### src/rtl/fifo_wr_arbiter.sv
// fifo_wr_arbiter: round-robin arbiter sharing one FIFO write port
// among NREQ requesters; each grant is one contiguous burst.
module fifo_wr_arbiter #(
    parameter int NREQ   = 4,
    parameter int DWIDTH = 8,
    parameter int BURST  = 4,
    localparam int IW    = $clog2(NREQ),
    localparam int CW    = $clog2(BURST + 1)
) (
    input  logic                   clk,
    input  logic                   rstn,
    input  logic [NREQ-1:0]        req_valid,
    input  logic [NREQ-1:0]        req_last,
    input  logic [NREQ*DWIDTH-1:0] req_data,
    output logic [NREQ-1:0]        req_ready,
    input  logic                   fifo_wfull,
    output logic                   fifo_wren,
    output logic [DWIDTH-1:0]      fifo_wdata,
    output logic [NREQ-1:0]        grant,
    output logic [IW-1:0]          grant_id,
    output logic                   busy
);

    typedef enum logic {IDLE, GRANT} state_e;

    state_e        state_q, state_d;
    logic [IW-1:0] gid_q, gid_d;
    logic [IW-1:0] rr_q, rr_d;
    logic [CW-1:0] cnt_q, cnt_d;

    logic [IW-1:0] winner;
    logic [IW:0]   idx;
    logic          any_valid;
    logic          own_valid;
    logic          own_last;
    logic          accept;
    logic          cnt_hit;
    logic          release_now;
    logic [IW-1:0] next_ptr;

    always_ff @(posedge clk or negedge rstn) begin
        if (!rstn) begin
            state_q <= IDLE;
            gid_q   <= '0;
            rr_q    <= '0;
            cnt_q   <= '0;
        end else begin
            state_q <= state_d;
            gid_q   <= gid_d;
            rr_q    <= rr_d;
            cnt_q   <= cnt_d;
        end
    end

    // first valid requester at or after the rr pointer, wrapping
    always_comb begin
        winner    = '0;
        any_valid = 1'b0;
        idx       = '0;
        for (int i = 0; i < NREQ; i++) begin
            idx = {1'b0, rr_q} + (IW+1)'(i);
            if (idx >= (IW+1)'(NREQ)) begin
                idx = idx - (IW+1)'(NREQ);
            end
            if (!any_valid && req_valid[idx[IW-1:0]]) begin
                any_valid = 1'b1;
                winner    = idx[IW-1:0];
            end
        end
    end

    assign own_valid   = req_valid[gid_q];
    assign own_last    = req_last[gid_q];
    assign accept      = (state_q == GRANT) & own_valid & ~fifo_wfull;
    assign cnt_hit     = (cnt_q + CW'(1)) == CW'(BURST);
    assign release_now = (state_q == GRANT) &
                         (~own_valid | (accept & (own_last | cnt_hit)));
    assign next_ptr    = (gid_q == IW'(NREQ - 1)) ? '0 : gid_q + IW'(1);

    always_comb begin
        state_d = state_q;
        gid_d   = gid_q;
        rr_d    = rr_q;
        cnt_d   = cnt_q;
        case (state_q)
            IDLE: begin
                if (any_valid) begin
                    state_d = GRANT;
                    gid_d   = winner;
                    cnt_d   = '0;
                end
            end
            GRANT: begin
                if (accept) begin
                    cnt_d = cnt_q + CW'(1);
                end
                if (release_now) begin
                    state_d = IDLE;
                    gid_d   = '0;
                    cnt_d   = '0;
                    rr_d    = next_ptr;
                end
            end
            default: state_d = IDLE;
        endcase
    end

    always_comb begin
        grant      = '0;
        req_ready  = '0;
        fifo_wren  = 1'b0;
        busy       = 1'b0;
        fifo_wdata = req_data[gid_q*DWIDTH +: DWIDTH];
        if (state_q == GRANT) begin
            grant[gid_q]     = 1'b1;
            req_ready[gid_q] = ~fifo_wfull;
            fifo_wren        = accept;
            busy             = 1'b1;
        end
    end

    assign grant_id = gid_q;

endmodule

### config.mk
export PLATFORM = asap7
export DESIGN_NAME = fifo_wr_arbiter
export DESIGN_NICKNAME = d
export VERILOG_FILES = /design/src/rtl/fifo_wr_arbiter.sv
export SDC_FILE = /design/constraint.sdc
export NUM_CORES = 1
export LEC_CHECK = 0
export ABC_AREA = 1
export BUFFER_PORTS_ARGS = -buffer_cell BUFx2_ASAP7_75t_R
export CORE_MARGIN = 1.5
export CORE_UTILIZATION = 48
export CORNER = BC
export DETAILED_ROUTE_END_ITERATION = 10
export PLACE_DENSITY = 0.82
export SLEW_MARGIN = 15
export SYNTH_ARGS = -nofsm -noshare
export SYNTH_HDL_FRONTEND = slang
export SYNTH_SLANG_ARGS = --single-unit
export TNS_END_PERCENT = 5
### constraint.sdc
# times in ps, capacitances in fF
create_clock -name clk -period 239 [get_ports clk]
set_input_delay 11.95 -clock clk [delete_from_list [all_inputs] [get_ports clk]]
set_output_delay 11.95 -clock clk [all_outputs]
set_load 1 [all_outputs]
=== Word level (Yosys, flattened, before mapping) ===
Index checks and enable logic that the tools add are counted.
Widths: inputs -> output; s select.

* Register bits after elaboration: 8

* $add $sub $neg: 9
* Order comparisons: 10
* Equal/unequal tests: 5
* Shift operators: 1
* Mux-type cells: 41
* Bitwise operators: 10
* Reductions and logical operators: 10

{| class="wikitable"
|+ Operator list
! operator !! count
|-
| $shiftx 32x6->8 || 1
|-
| $mux 2 || 11
|-
| $lt 2x3->1 const B || 5
|-
| $mux 1 || 15
|-
| $bmux 1 s2 || 6
|-
| $ge 3x3->1 const B || 3
|-
| $mux 3 || 3
|-
| $mux 4 || 2
|-
| $sub 2x1->2 const B || 4
|-
| $add 2x2->3 const B || 2
|-
| $pmux 3 s2 || 1
|-
| $reduce_and 2->1 || 3
|-
| $and 1x1->1 || 4
|-
| $and 4x4->4 || 1
|-
| $logic_and 1x1->1 || 4
|-
| $pmux 2 s2 || 1
|-
| $add 2x1->3 const B || 1
|-
| $add 3x1->3 const B || 1
|-
| $eq 3x3->1 const B || 1
|-
| $ge 2x3->1 const B || 1
|-
| $logic_not 1->1 || 3
|-
| $ne 3x1->1 const B || 1
|-
| $not 1->1 || 3
|-
| $add 2x1->2 const B || 1
|-
| 7 further kinds || 8
|}

=== Longest topological paths before layout ===
Gate-level depths: netlist of the first run.

* Depth after elaboration: 16
* Depth in mapped cells: 9
* Depth with buffers taken out: 8

=== Worst setup path before layout of the first run ===
No wires, ideal clock.

* Path type: reg-to-reg
* Start point: register rr_q[0]
* End point: register cnt_q[0]
* Arrival: 170.0 ps
* Slack: 53.9 ps
* Stages on the path, launching flop included: 10
* Buffers on the path: 1
* Period minus slack after synthesis: 185.1 ps
* Cells stage by stage: DFFASRHQNx1 > BUFx12f > INVx8 > NOR2x2 > NOR2x2 > NOR2x1 > OAI21x1 > NOR2x2 > OR2x6 > OAI21x1

* Longest elaborated chain between the ends: 16
* Elaborated cells between the ends (all ways): 35
* Classes of those cells: 7 x add/sub; 4 x order compare; 1 x eq/ne; 16 x mux; 7 x reduce/logical

{| class="wikitable"
|+ Ends and longest elaborated chain
! item !! RTL line !! text
|-
| start: declaration || 28 || <nowiki>logic [IW-1:0] rr_q, rr_d;</nowiki>
|-
| start signal: assignment || 50 || <nowiki>rr_q <= rr_d;</nowiki>
|-
| branches (longest 13 deep; another with $add 2x1->3) || n/a ||
|-
| $mux 1 (*) || 65 || <nowiki>if (!any_valid && req_valid[idx[IW-1:0]]) begin</nowiki>
|-
| $ne 2x2->1 (no source line) (*) || n/a ||
|-
| $reduce_and 2->1 (no source line) (*) || n/a ||
|-
| end signal: assignment || 51 || <nowiki>cnt_q <= cnt_d;</nowiki>
|-
| end: declaration || 29 || <nowiki>logic [CW-1:0] cnt_q, cnt_d;</nowiki>
|}

Mark *: on every way between the ends. The select of a mux whose other input is x is not followed.
A chain may end at the register's enable or synchronous reset.

=== Worst setup path after layout of the first run ===
* Start point: register gid_q[0] (netlist: grant_id[0])
* End point: output port fifo_wdata[3]

* Longest elaborated chain between the ends: 1

{| class="wikitable"
|+ Ends and longest elaborated chain
! item !! RTL line !! text
|-
| start: declaration || 27 || <nowiki>logic [IW-1:0] gid_q, gid_d;</nowiki>
|-
| start signal: assignment || 49 || <nowiki>gid_q <= gid_d;</nowiki>
|-
| $shiftx 32x6->8 || 113 || <nowiki>fifo_wdata = req_data[gid_q*DWIDTH +: DWIDTH];</nowiki>
|-
| end: declaration || 18 || <nowiki>output logic [DWIDTH-1:0] fifo_wdata,</nowiki>
|}

Every way passes these cells.

==> results of run 1 <==
cell type report:
type                    instances  area share (%)
multi-input cells             113            54.3
repair buffers                 67            21.3
flip-flops and latches          8            13.1
well taps                      42            5.29
inverters                      15            3.53
tie cells                       8            1.51
clock buffers                   3           0.945
worst reg2reg max path: cells and delay by family (launching register included):
kind / cells / stage delay (ps)
AND/OR/NAND/NOR: 5 / 86
buffers and inverters: 2 / 42
AO/OA/AOI/OAI: 2 / 22
flip-flops: 1 / 38
logic make-up (layout without fill, tap and decap cells):
kind of cell | count (synthesis) | after routing | synth area share [%]
AND/OR/NAND/NOR | 63 | 63 | 36.1
AO/OA/AOI/OAI | 46 | 46 | 33.8
buffers and inverters | 19 | 85 | 8.21
flip-flops | 8 | 8 | 17.8
XOR/XNOR | 4 | 4 | 3.85
other | 1 | 8 | 0.256
what timing repair did:
action,in CTS,in global routing
hold endpoints to repair,8,0
setup buffers,0,0
hold buffers,2,0
final timing paths:
check | from | cells after the start | to | slack (ps)
max reg2reg | rr_q[0]$_DFFE_PN0P_ | 9 | cnt_q[0]$_DFFE_PN0P_ | 38
min | rstn | 3 | cnt_q[1]$_DFFE_PN0P_ | 3
min in group clk | fifo_wfull | 4 | rr_q[1]$_DFFE_PN0P_ | 18
max in group asynchronous | rstn | 3 | rr_q[0]$_DFFE_PN0P_ | 223
max | grant_id[0]$_DFFE_PN0P_ | 5 | fifo_wdata[3] | 29
min reg2reg | rr_q[1]$_DFFE_PN0P_ | 1 | rr_q[1]$_DFFE_PN0P_ | 53
per-stage QoR:
step | utilization, % | worst slack, ps | cell area, µm²
after floorplan | - | 53.9 | 17.4
after global placement | 67.7 | 43.0 | 22.8
after detailed placement | 67.7 | 39.9 | 22.8
after CTS | 68.7 | 30.2 | 23.2
after global routing | 68.7 | 23.2 | 23.2
final | 68.7 | 29.4 | 23.2
metal layers:
| layer | GRT usage [%] | wire [µm] | part of all wire (%) | vias up |
|---|---|---|---|---|
| M5 | 3.24 | 31 | 7.0 | 0 |
| M1 | - | - | - | 622 |
| M7 | 0 | 0 | 0 | - |
| M6 | 0 | 0 | 0 | 0 |
| M3 | 16.0 | 235 | 53 | 104 |
| M4 | 1.30 | 32 | 7.2 | 45 |
| M2 | 13.5 | 146 | 33 | 800 |
registers in the layout, indices dropped and copies added, names as in the netlist:
| signal | count |
|---|---|
| grant_id | 2 |
| state_q | 1 |
| rr_q | 2 |
| cnt_q | 3 |
power by group:
part | leakage (nW) | total [mW] | internal [mW] | switching (mW)
Combinational | 11.5 | 0.562 | 0.238 | 0.324
Sequential | 0.878 | 0.0959 | 0.0701 | 0.0258
Clock | 0.130 | 0.0336 | 0.0168 | 0.0168
Total | 12.5 | 0.691 | 0.325 | 0.367
Yosys cell counts (all sizes together):
library cell / n / area [µm²]
AND3: 8 / 0.700
AO31: 1 / 0.233
INV: 15 / 0.816
BUF: 4 / 0.583
NOR2: 24 / 2.51
AOI21: 6 / 0.700
AND2: 6 / 0.525
NAND2: 22 / 1.98
XOR2: 3 / 0.496
AO221: 8 / 1.17
AO21: 2 / 0.175
AO22: 8 / 1.05
NAND3: 1 / 0.160
DFFASRHQN: 8 / 3.03
XNOR2: 1 / 0.160
AND4: 1 / 0.102
OR2: 1 / 0.175
OAI21: 21 / 2.45
TIEHI: 1 / 0.0437
==> impl_metrics.py, run 1 <==
metrics = {
    "layout": {
        "stdcell_count": 256,
        "seqCellArea_um2": 3.03,
        "drive_above_1_share_pct": 43.5,
        "nets": 259,
        "fillCellCount": 204,
        "final_cell_mix": "67 x BUFx2, 21 x NAND2x1, 21 x OAI21x1",
        "antenna_cells": 0,
        "syn2layout_area_growth_pct": 35.7,
        "final_common_cell": "BUFx2",
        "multi_input_area_um2": 12.6,
    },
    "synth": {
        "ys_seq_area_share_pct": 17.8,
        "synth-seq-cells": 8,
        "syn_inst": 141,
        "syn_area_um2": 17.1,
        "yosysUniqueCellTypes": 27,
        "ys_warn_count": 1,
        "synth_area_per_cell_um2": 0.121,
    },
    "pwr": {
        "ir_worst_vdd_uv": 9100,
        "power.total_mw": 0.691,
        "p_per_area_mw_per_mm2": 29900,
        "p_leak_nw": 12.5,
    },
    "run_status": {
        "status": "complete, no violations",
    },
    "place": {
        "place_inst": 251,
        "hpwlAfterDp_um": 406,
        "gp_congestion": 0.530,
        "io_buffers": 62,
    },
    "run": {
        "drv_cap": 0,
    },
    "routing": {
        "via_count": 1571,
        "routed_wl_um": 446,
        "dr.pass1.iters": 4,
        "viasPerCell": 6.14,
        "routedWlPerCell_um": 1.74,
        "drcViolationCount": 0,
        "antenna_left": 0,
        "drtIter0Drc": 26,
    },
    "sta": {
        "tightest_slew_ps": 64.7,
        "max_slew_margin_pct": 79.8,
        "hold_viol": 0,
        "hold_ws_ps": 3.25,
        "fin_crit_ps": 210,
        "finalSetupTns_ps": 0,
        "drv_slew": 0,
        "fmax_mhz": 4770,
        "rsz0062_at_grt": "no",
        "setup_viol": 0,
        "period_share_pct": 87.7,
        "fin_skew_ps": 2.08,
    },
    "worst_setup_path": {
        "required_ps": 227,
        "endpoint_kind": "primary output",
        "critPathTopFamily": "flip-flops",
        "worstSetupStartpointType": "flop",
        "cpMaxStageDelayCell": "DFFASRHQNx1",
        "crit_type": "flop to primary output",
        "critPathBufInv": 2,
        "arrival_ps": 198,
        "cp_cell_sequence": "BUFx3, NOR2x1, AO22x1, AO221x1, BUFx2",
        "max_stage_delay_ps": 54,
        "cp_max_fo": 10,
    },
    "cts": {
        "clockBufferDepth": 2,
        "clockRootBuffer": "BUFx2",
        "cts_tree": "done",
        "cts_resized": 0,
        "numCtsBuffers": 3,
        "clock_latency_ps": 28,
        "clock-sinks": 8,
        "clk_pin_slew_ps": 12,
        "htreeDepth": 1,
    },
    "global_route": {
        "grt_max_degree": 11,
        "grt.overflow.total": 0,
        "grt_pass1_vias": 1639,
        "grt_use_total_pct": 7.06,
        "grt_first_pass_wirelength_um": 729,
    },
    "floorplan": {
        "rows": 21,
        "core_um2": 33.7,
        "io_pins": 63,
        "dieArea_um2": 80.3,
        "start_util_pct": 50.7,
        "fp.dieH_um": 8.96,
        "fp.dieW_um": 8.96,
    },
    "hold_path": {
        "holdCritPathClass": "input pin to async pin",
    },
}
Note: power is estimated with default switching activity, not from simulation.
==> run 2: changes to the inputs <==
CORE_ASPECT_RATIO = 1.1   (was unset)
==> run 2 against run 1 <==
  * Power up 0.34%
  * Critical path depth unchanged
  * Highest routed layer unchanged
  * Critical endpoint is now fifo_wdata[2]
  * Hold slack better by 1.4 ps
  * Combinational power up 0.9%
  * Fmax up 1.8%
  * Clock-buffer cell count unchanged
  * Routed wire length down 0.22%
==> impl_metrics.py, run 2 (synthesis gave the netlist of run 1 again) <==
metrics = {
    "routing": {
        "viasPerCell": 6.18,
        "drcViolationCount": 0,
        "routedWlPerCell_um": 1.72,
        "via_count": 1600,
        "antenna_left": 0,
        "routed_wl_um": 445,
        "dr.pass1.iters": 3,
        "drtIter0Drc": 26,
    },
    "layout": {
        "final_common_cell": "BUFx2",
        "drive_above_1_share_pct": 43.7,
        "largest_register": "cnt_q",
        "antenna_cells": 0,
        "syn2layout_area_growth_pct": 36.6,
        "final_cell_mix": "67 x BUFx2, 21 x NAND2x1, 21 x OAI21x1",
        "fillCellCount": 200,
        "nets": 260,
        "largest_reg_flops": 3,
    },
    "sta": {
        "fmax_mhz": 4860,
        "hold_viol": 0,
        "period_share_pct": 86.2,
        "fin_crit_ps": 206,
        "setup_viol": 0,
        "max_slew_margin_pct": 84.1,
        "drv_slew": 0,
        "finalSetupTns_ps": 0,
        "fin_ws_ps": 33.1,
        "rsz0062_at_grt": "no",
        "fin_skew_ps": 1.50,
        "tightest_slew_ps": 50.9,
    },
    "worst_setup_path": {
        "crit_type": "flop to primary output",
        "cp_max_fo": 10,
        "arrival_ps": 194,
        "required_ps": 227,
        "worstSetupStartpointType": "flop",
        "endpoint_kind": "primary output",
    },
    "cts": {
        "clk_pin_slew_ps": 12,
        "cts_tree": "done",
        "cts_resized": 0,
        "clockBufferDepth": 2,
        "clockRootBuffer": "BUFx2",
        "clock_latency_ps": 27,
        "numCtsBuffers": 3,
        "htreeDepth": 1,
        "clock-sinks": 8,
        "cts_setup_buffers": 0,
        "ctsHoldBuffers": 2,
    },
    "floorplan": {
        "io_pins": 63,
        "core_um2": 33.7,
        "dieArea_um2": 80.3,
        "rows": 22,
        "fp.dieH_um": 9.25,
        "fp.dieW_um": 8.68,
        "start_util_pct": 50.7,
    },
    "global_route": {
        "grt_use_total_pct": 6.79,
        "grt.overflow.total": 0,
        "grt_max_degree": 11,
        "grt_first_pass_wirelength_um": 733,
        "grt_pass1_vias": 1552,
    },
    "place": {
        "gp_congestion": 0.514,
        "hpwlAfterDp_um": 393,
        "io_buffers": 62,
        "dp_slack_ps": 39.5,
    },
    "pwr": {
        "p_leak_nw": 12.6,
        "ir_worst_vdd_uv": 13600,
        "p_per_area_mw_per_mm2": 29800,
    },
    "run_status": {
        "status": "complete, no violations",
    },
    "hold_path": {
        "holdCritPathClass": "input pin to async pin",
    },
    "run": {
        "drv_cap": 0,
    },
}
[run 2: cell count changes in the layout (fill, tap and decap cells not counted), sizes merged]
cell  before  now
BUF       70   71
[run 2: layout make-up]
class | instances | area, µm² | share of cell area (%)
clock buffer | 3 | 0.219 | 0.939
inverter | 15 | 0.816 | 3.50
multi-input combinational | 113 | 12.6 | 54.0
sequential | 8 | 3.03 | 13.0
tap | 44 | 1.28 | 5.51
tie | 8 | 0.350 | 1.50
timing repair buffer | 68 | 5.02 | 21.5
[run 2: power by group]
group          leakage (nW)  switching, mW  internal, mW
sequential            0.878         0.0233        0.0701
clock                 0.130         0.0167        0.0168
combinational          11.6          0.327         0.240
[run 2: worst paths after layout]
| path | startpoint | to | slack [ps] | cells past startpoint |
|---|---|---|---|---|
| min reg2reg | cnt_q[1]$_DFFE_PN0P_ | cnt_q[1]$_DFFE_PN0P_ | 54 | 3 |
| min in group clk | fifo_wfull | rr_q[1]$_DFFE_PN0P_ | 18 | 4 |
| max in group asynchronous | rstn | grant_id[0]$_DFFE_PN0P_ | 222 | 3 |
| max | grant_id[0]$_DFFE_PN0P_ | fifo_wdata[2] | 33 | 5 |
| max reg2reg | rr_q[0]$_DFFE_PN0P_ | cnt_q[1]$_DFFE_PN0P_ | 37 | 8 |
| min | rstn | cnt_q[0]$_DFFE_PN0P_ | 5 | 3 |
[run 2: worst max-delay path: stages (launching register included)]
cell and delay [ps]:
DFFASRHQNx1 53, BUFx3 26, NOR2x1 25, AO22x1 24, AO221x1 22, BUFx2 14
[run 2: metal layers]
metal / up-vias / part of all wire, % / wire length [µm] / global-route usage, %
M7: - / 0 / 0 / 0
M6: 0 / 0 / 0 / 0
M5: 0 / 9.0 / 40 / 2.93
M4: 44 / 10 / 45 / 2.25
M3: 103 / 49 / 217 / 14.6
M2: 830 / 32 / 141 / 13.1
M1: 623 / - / - / -
[run 2: metrics by stage]
step	hold slack [ps]	power, mW	utilization (%)	std cells	instance area [µm²]
after global routing	4.85	0.726	69.2	259	23.3
after CTS	3.13	0.697	69.2	259	23.3
after detailed placement	17.1	0.663	68.1	254	22.9
final	4.67	0.694	69.2	259	23.3
after global placement	17.3	0.654	68.1	254	22.9
after floorplan	-4.95	0.564	-	148	17.4
==> run 3: changes to the inputs <==
BUFFER_PORTS_ARGS = -buffer_cell BUFx4_ASAP7_75t_R   (was -buffer_cell BUFx2_ASAP7_75t_R)
==> run 3 against run 2 <==
  * Hold slack better by 4.4 ps
  * First-iteration DRC count decreased by 35%
  * Non-clock buffer count is 1 lower
  * Register-to-register slack hardly changed
  * Cell count decreased by 0.39%
  * Critical path depth unchanged
  * Via count increased by 1.1%
  * Sequential power is 4.2% higher
  * Utilization increased by 5.1 points
  * Worst setup slack got worse by 7.1 ps
  * Clock power is essentially flat
  * Critical endpoint is now fifo_wdata[1]
  * Largest power group unchanged
==> impl_metrics.py, run 3 (synthesis gave the netlist of run 1 again) <==
metrics = {
    "routing": {
        "drcViolationCount": 0,
        "drtIter0Drc": 17,
        "antenna_left": 0,
        "dr.pass1.iters": 3,
        "routed_wl_um": 471,
        "routedWlPerCell_um": 1.83,
        "via_count": 1618,
        "viasPerCell": 6.27,
    },
    "sta": {
        "period_share_pct": 89.1,
        "rsz0062_at_grt": "no",
        "fin_skew_ps": 1.30,
        "setup_viol": 0,
        "max_slew_margin_pct": 79.9,
        "fin_crit_ps": 213,
        "finalSetupTns_ps": 0,
        "drv_slew": 0,
        "fmax_mhz": 4690,
        "tightest_slew_ps": 64.4,
        "hold_viol": 0,
    },
    "layout": {
        "fillCellCount": 206,
        "antenna_cells": 0,
        "nets": 259,
        "final_cell_mix": "62 x BUFx4, 21 x NAND2x1, 21 x OAI21x1",
        "drive_above_1_share_pct": 43.5,
        "largest_register": "cnt_q",
        "largest_reg_flops": 3,
        "final_common_cell": "BUFx4",
        "multi_input_area_um2": 12.6,
        "seqCellArea_um2": 3.03,
        "stdcell_count": 258,
        "syn2layout_area_growth_pct": 46.7,
    },
    "worst_setup_path": {
        "worstSetupStartpointType": "flop",
        "crit_cells": 5,
        "max_stage_delay_ps": 54,
        "cp_cell_sequence": "BUFx3, NOR2x1, AO22x1, AO221x1, BUFx4",
        "rr_worst_depth": 8,
        "crit_type": "flop to primary output",
        "required_ps": 227,
        "critPathBufInv": 2,
        "cp_max_fo": 10,
        "cpMaxStageDelayCell": "DFFASRHQNx1",
        "endpoint_kind": "primary output",
        "critPathTopFamily": "flip-flops",
        "arrival_ps": 201,
        "rrSetupSlack_ps": 36,
    },
    "pwr": {
        "clockPowerShare_pct": 4.6,
        "ir_worst_vdd_uv": 15700,
        "power_frac_comb_pct": 82.2,
        "p_per_area_mw_per_mm2": 29400,
        "switching_share_pct": 50.1,
        "p_leak_nw": 14.5,
        "p_sw_mw": 0.369,
        "pwr-share-seq_pct": 13.2,
        "p_int_mw": 0.368,
    },
    "hold_path": {
        "holdCritPathClass": "input pin to async pin",
    },
    "cts": {
        "htreeDepth": 1,
        "numCtsBuffers": 3,
        "clock_latency_ps": 27,
        "cts_setup_buffers": 0,
        "clockRootBuffer": "BUFx2",
        "clockBufferDepth": 2,
        "cts_tree": "done",
        "clock-sinks": 8,
        "clk_pin_slew_ps": 11,
    },
    "floorplan": {
        "start_util_pct": 50.7,
        "rows": 22,
        "io_pins": 63,
        "dieArea_um2": 80.3,
        "fp.dieW_um": 8.68,
        "fp.dieH_um": 9.25,
        "core_um2": 33.7,
    },
    "global_route": {
        "grt.overflow.total": 0,
        "grt_use_total_pct": 7.28,
        "grt_pass1_vias": 1563,
        "grt_max_degree": 11,
        "grt_first_pass_wirelength_um": 774,
    },
    "run_status": {
        "status": "complete, no violations",
    },
    "place": {
        "gp_congestion": 0.504,
        "io_buffers": 62,
        "hpwlAfterDp_um": 418,
        "place_inst": 253,
    },
    "run": {
        "drv_cap": 0,
    },
}
[run 3: cell types whose count changed in the layout (fill, tap and decap cells not counted), sizes merged]
cell / previous run / this run
BUF: 71 / 70
[run 3: area by class of cell]
cell class	instances	area share [%]
clock buffer	3	0.874
inverter	15	3.26
multi-input combinational	113	50.3
sequential	8	12.1
tap	44	5.13
tie	8	1.40
timing repair buffer	67	26.9
[run 3: worst reg2reg max path: stages, from the launching register on]
cell	delay, ps
DFFASRHQNx1	39
BUFx3	29
NOR2x1	26
NOR2x2	14
NOR2x1	10
OAI21x1	17
NOR2x2	20
OR2x6	24
OAI21x1	9
[run 3: layer usage]
layer / vias to the layer above / track usage, % / wire length (µm)
M7: - / 0 / 0
M6: 0 / 0 / 0
M5: 0 / 2.83 / 40
M4: 47 / 2.15 / 53
M3: 135 / 15.5 / 224
M2: 814 / 14.6 / 152
M1: 622 / - / -
[run 3: per-stage QoR]
step / worst slack [ps] / hold slack (ps) / utilization (%) / power [mW] / cell area [µm²]
after floorplan: 53.9 / -4.95 / - / 0.564 / 17.4
after global placement: 42.7 / 17.2 / 73.2 / 0.697 / 24.7
after detailed placement: 38.5 / 17.5 / 73.2 / 0.705 / 24.7
after CTS: 26.5 / 8.68 / 74.3 / 0.740 / 25.0
after global routing: 19.4 / 9.82 / 74.3 / 0.767 / 25.0
final: 26.0 / 9.11 / 74.3 / 0.737 / 25.0
[run 3: power groups by stage]
stage,Clock [mW],Combinational (mW),Sequential [mW]
5_1_grt,0.0355,0.633,0.0985
6_report,0.0336,0.606,0.0972
4_1_cts,0.0334,0.609,0.0973
3_5_place_dp,0,0.607,0.0981
2_1_floorplan,0,0.474,0.0904
3_3_place_gp,0,0.600,0.0974
[run 3: final timing paths]
check / start / end
worst max-delay path: grant_id[0]$_DFFE_PN0P_ / fifo_wdata[1]
worst min-delay path: rstn / grant_id[1]$_DFFE_PN0P_
worst max register to register: rr_q[0]$_DFFE_PN0P_ / cnt_q[1]$_DFFE_PN0P_
worst min register to register: rr_q[1]$_DFFE_PN0P_ / rr_q[1]$_DFFE_PN0P_
max in group asynchronous: rstn / grant_id[0]$_DFFE_PN0P_
min in group clk: fifo_wfull / rr_q[1]$_DFFE_PN0P_
[run 3: what timing repair did]
| item | 4_1_cts | 5_1_grt |
|---|---|---|
| resized for setup | 0 | 0 |
| hold buffers | 2 | 0 |
| hold endpoints to repair | 8 | 0 |
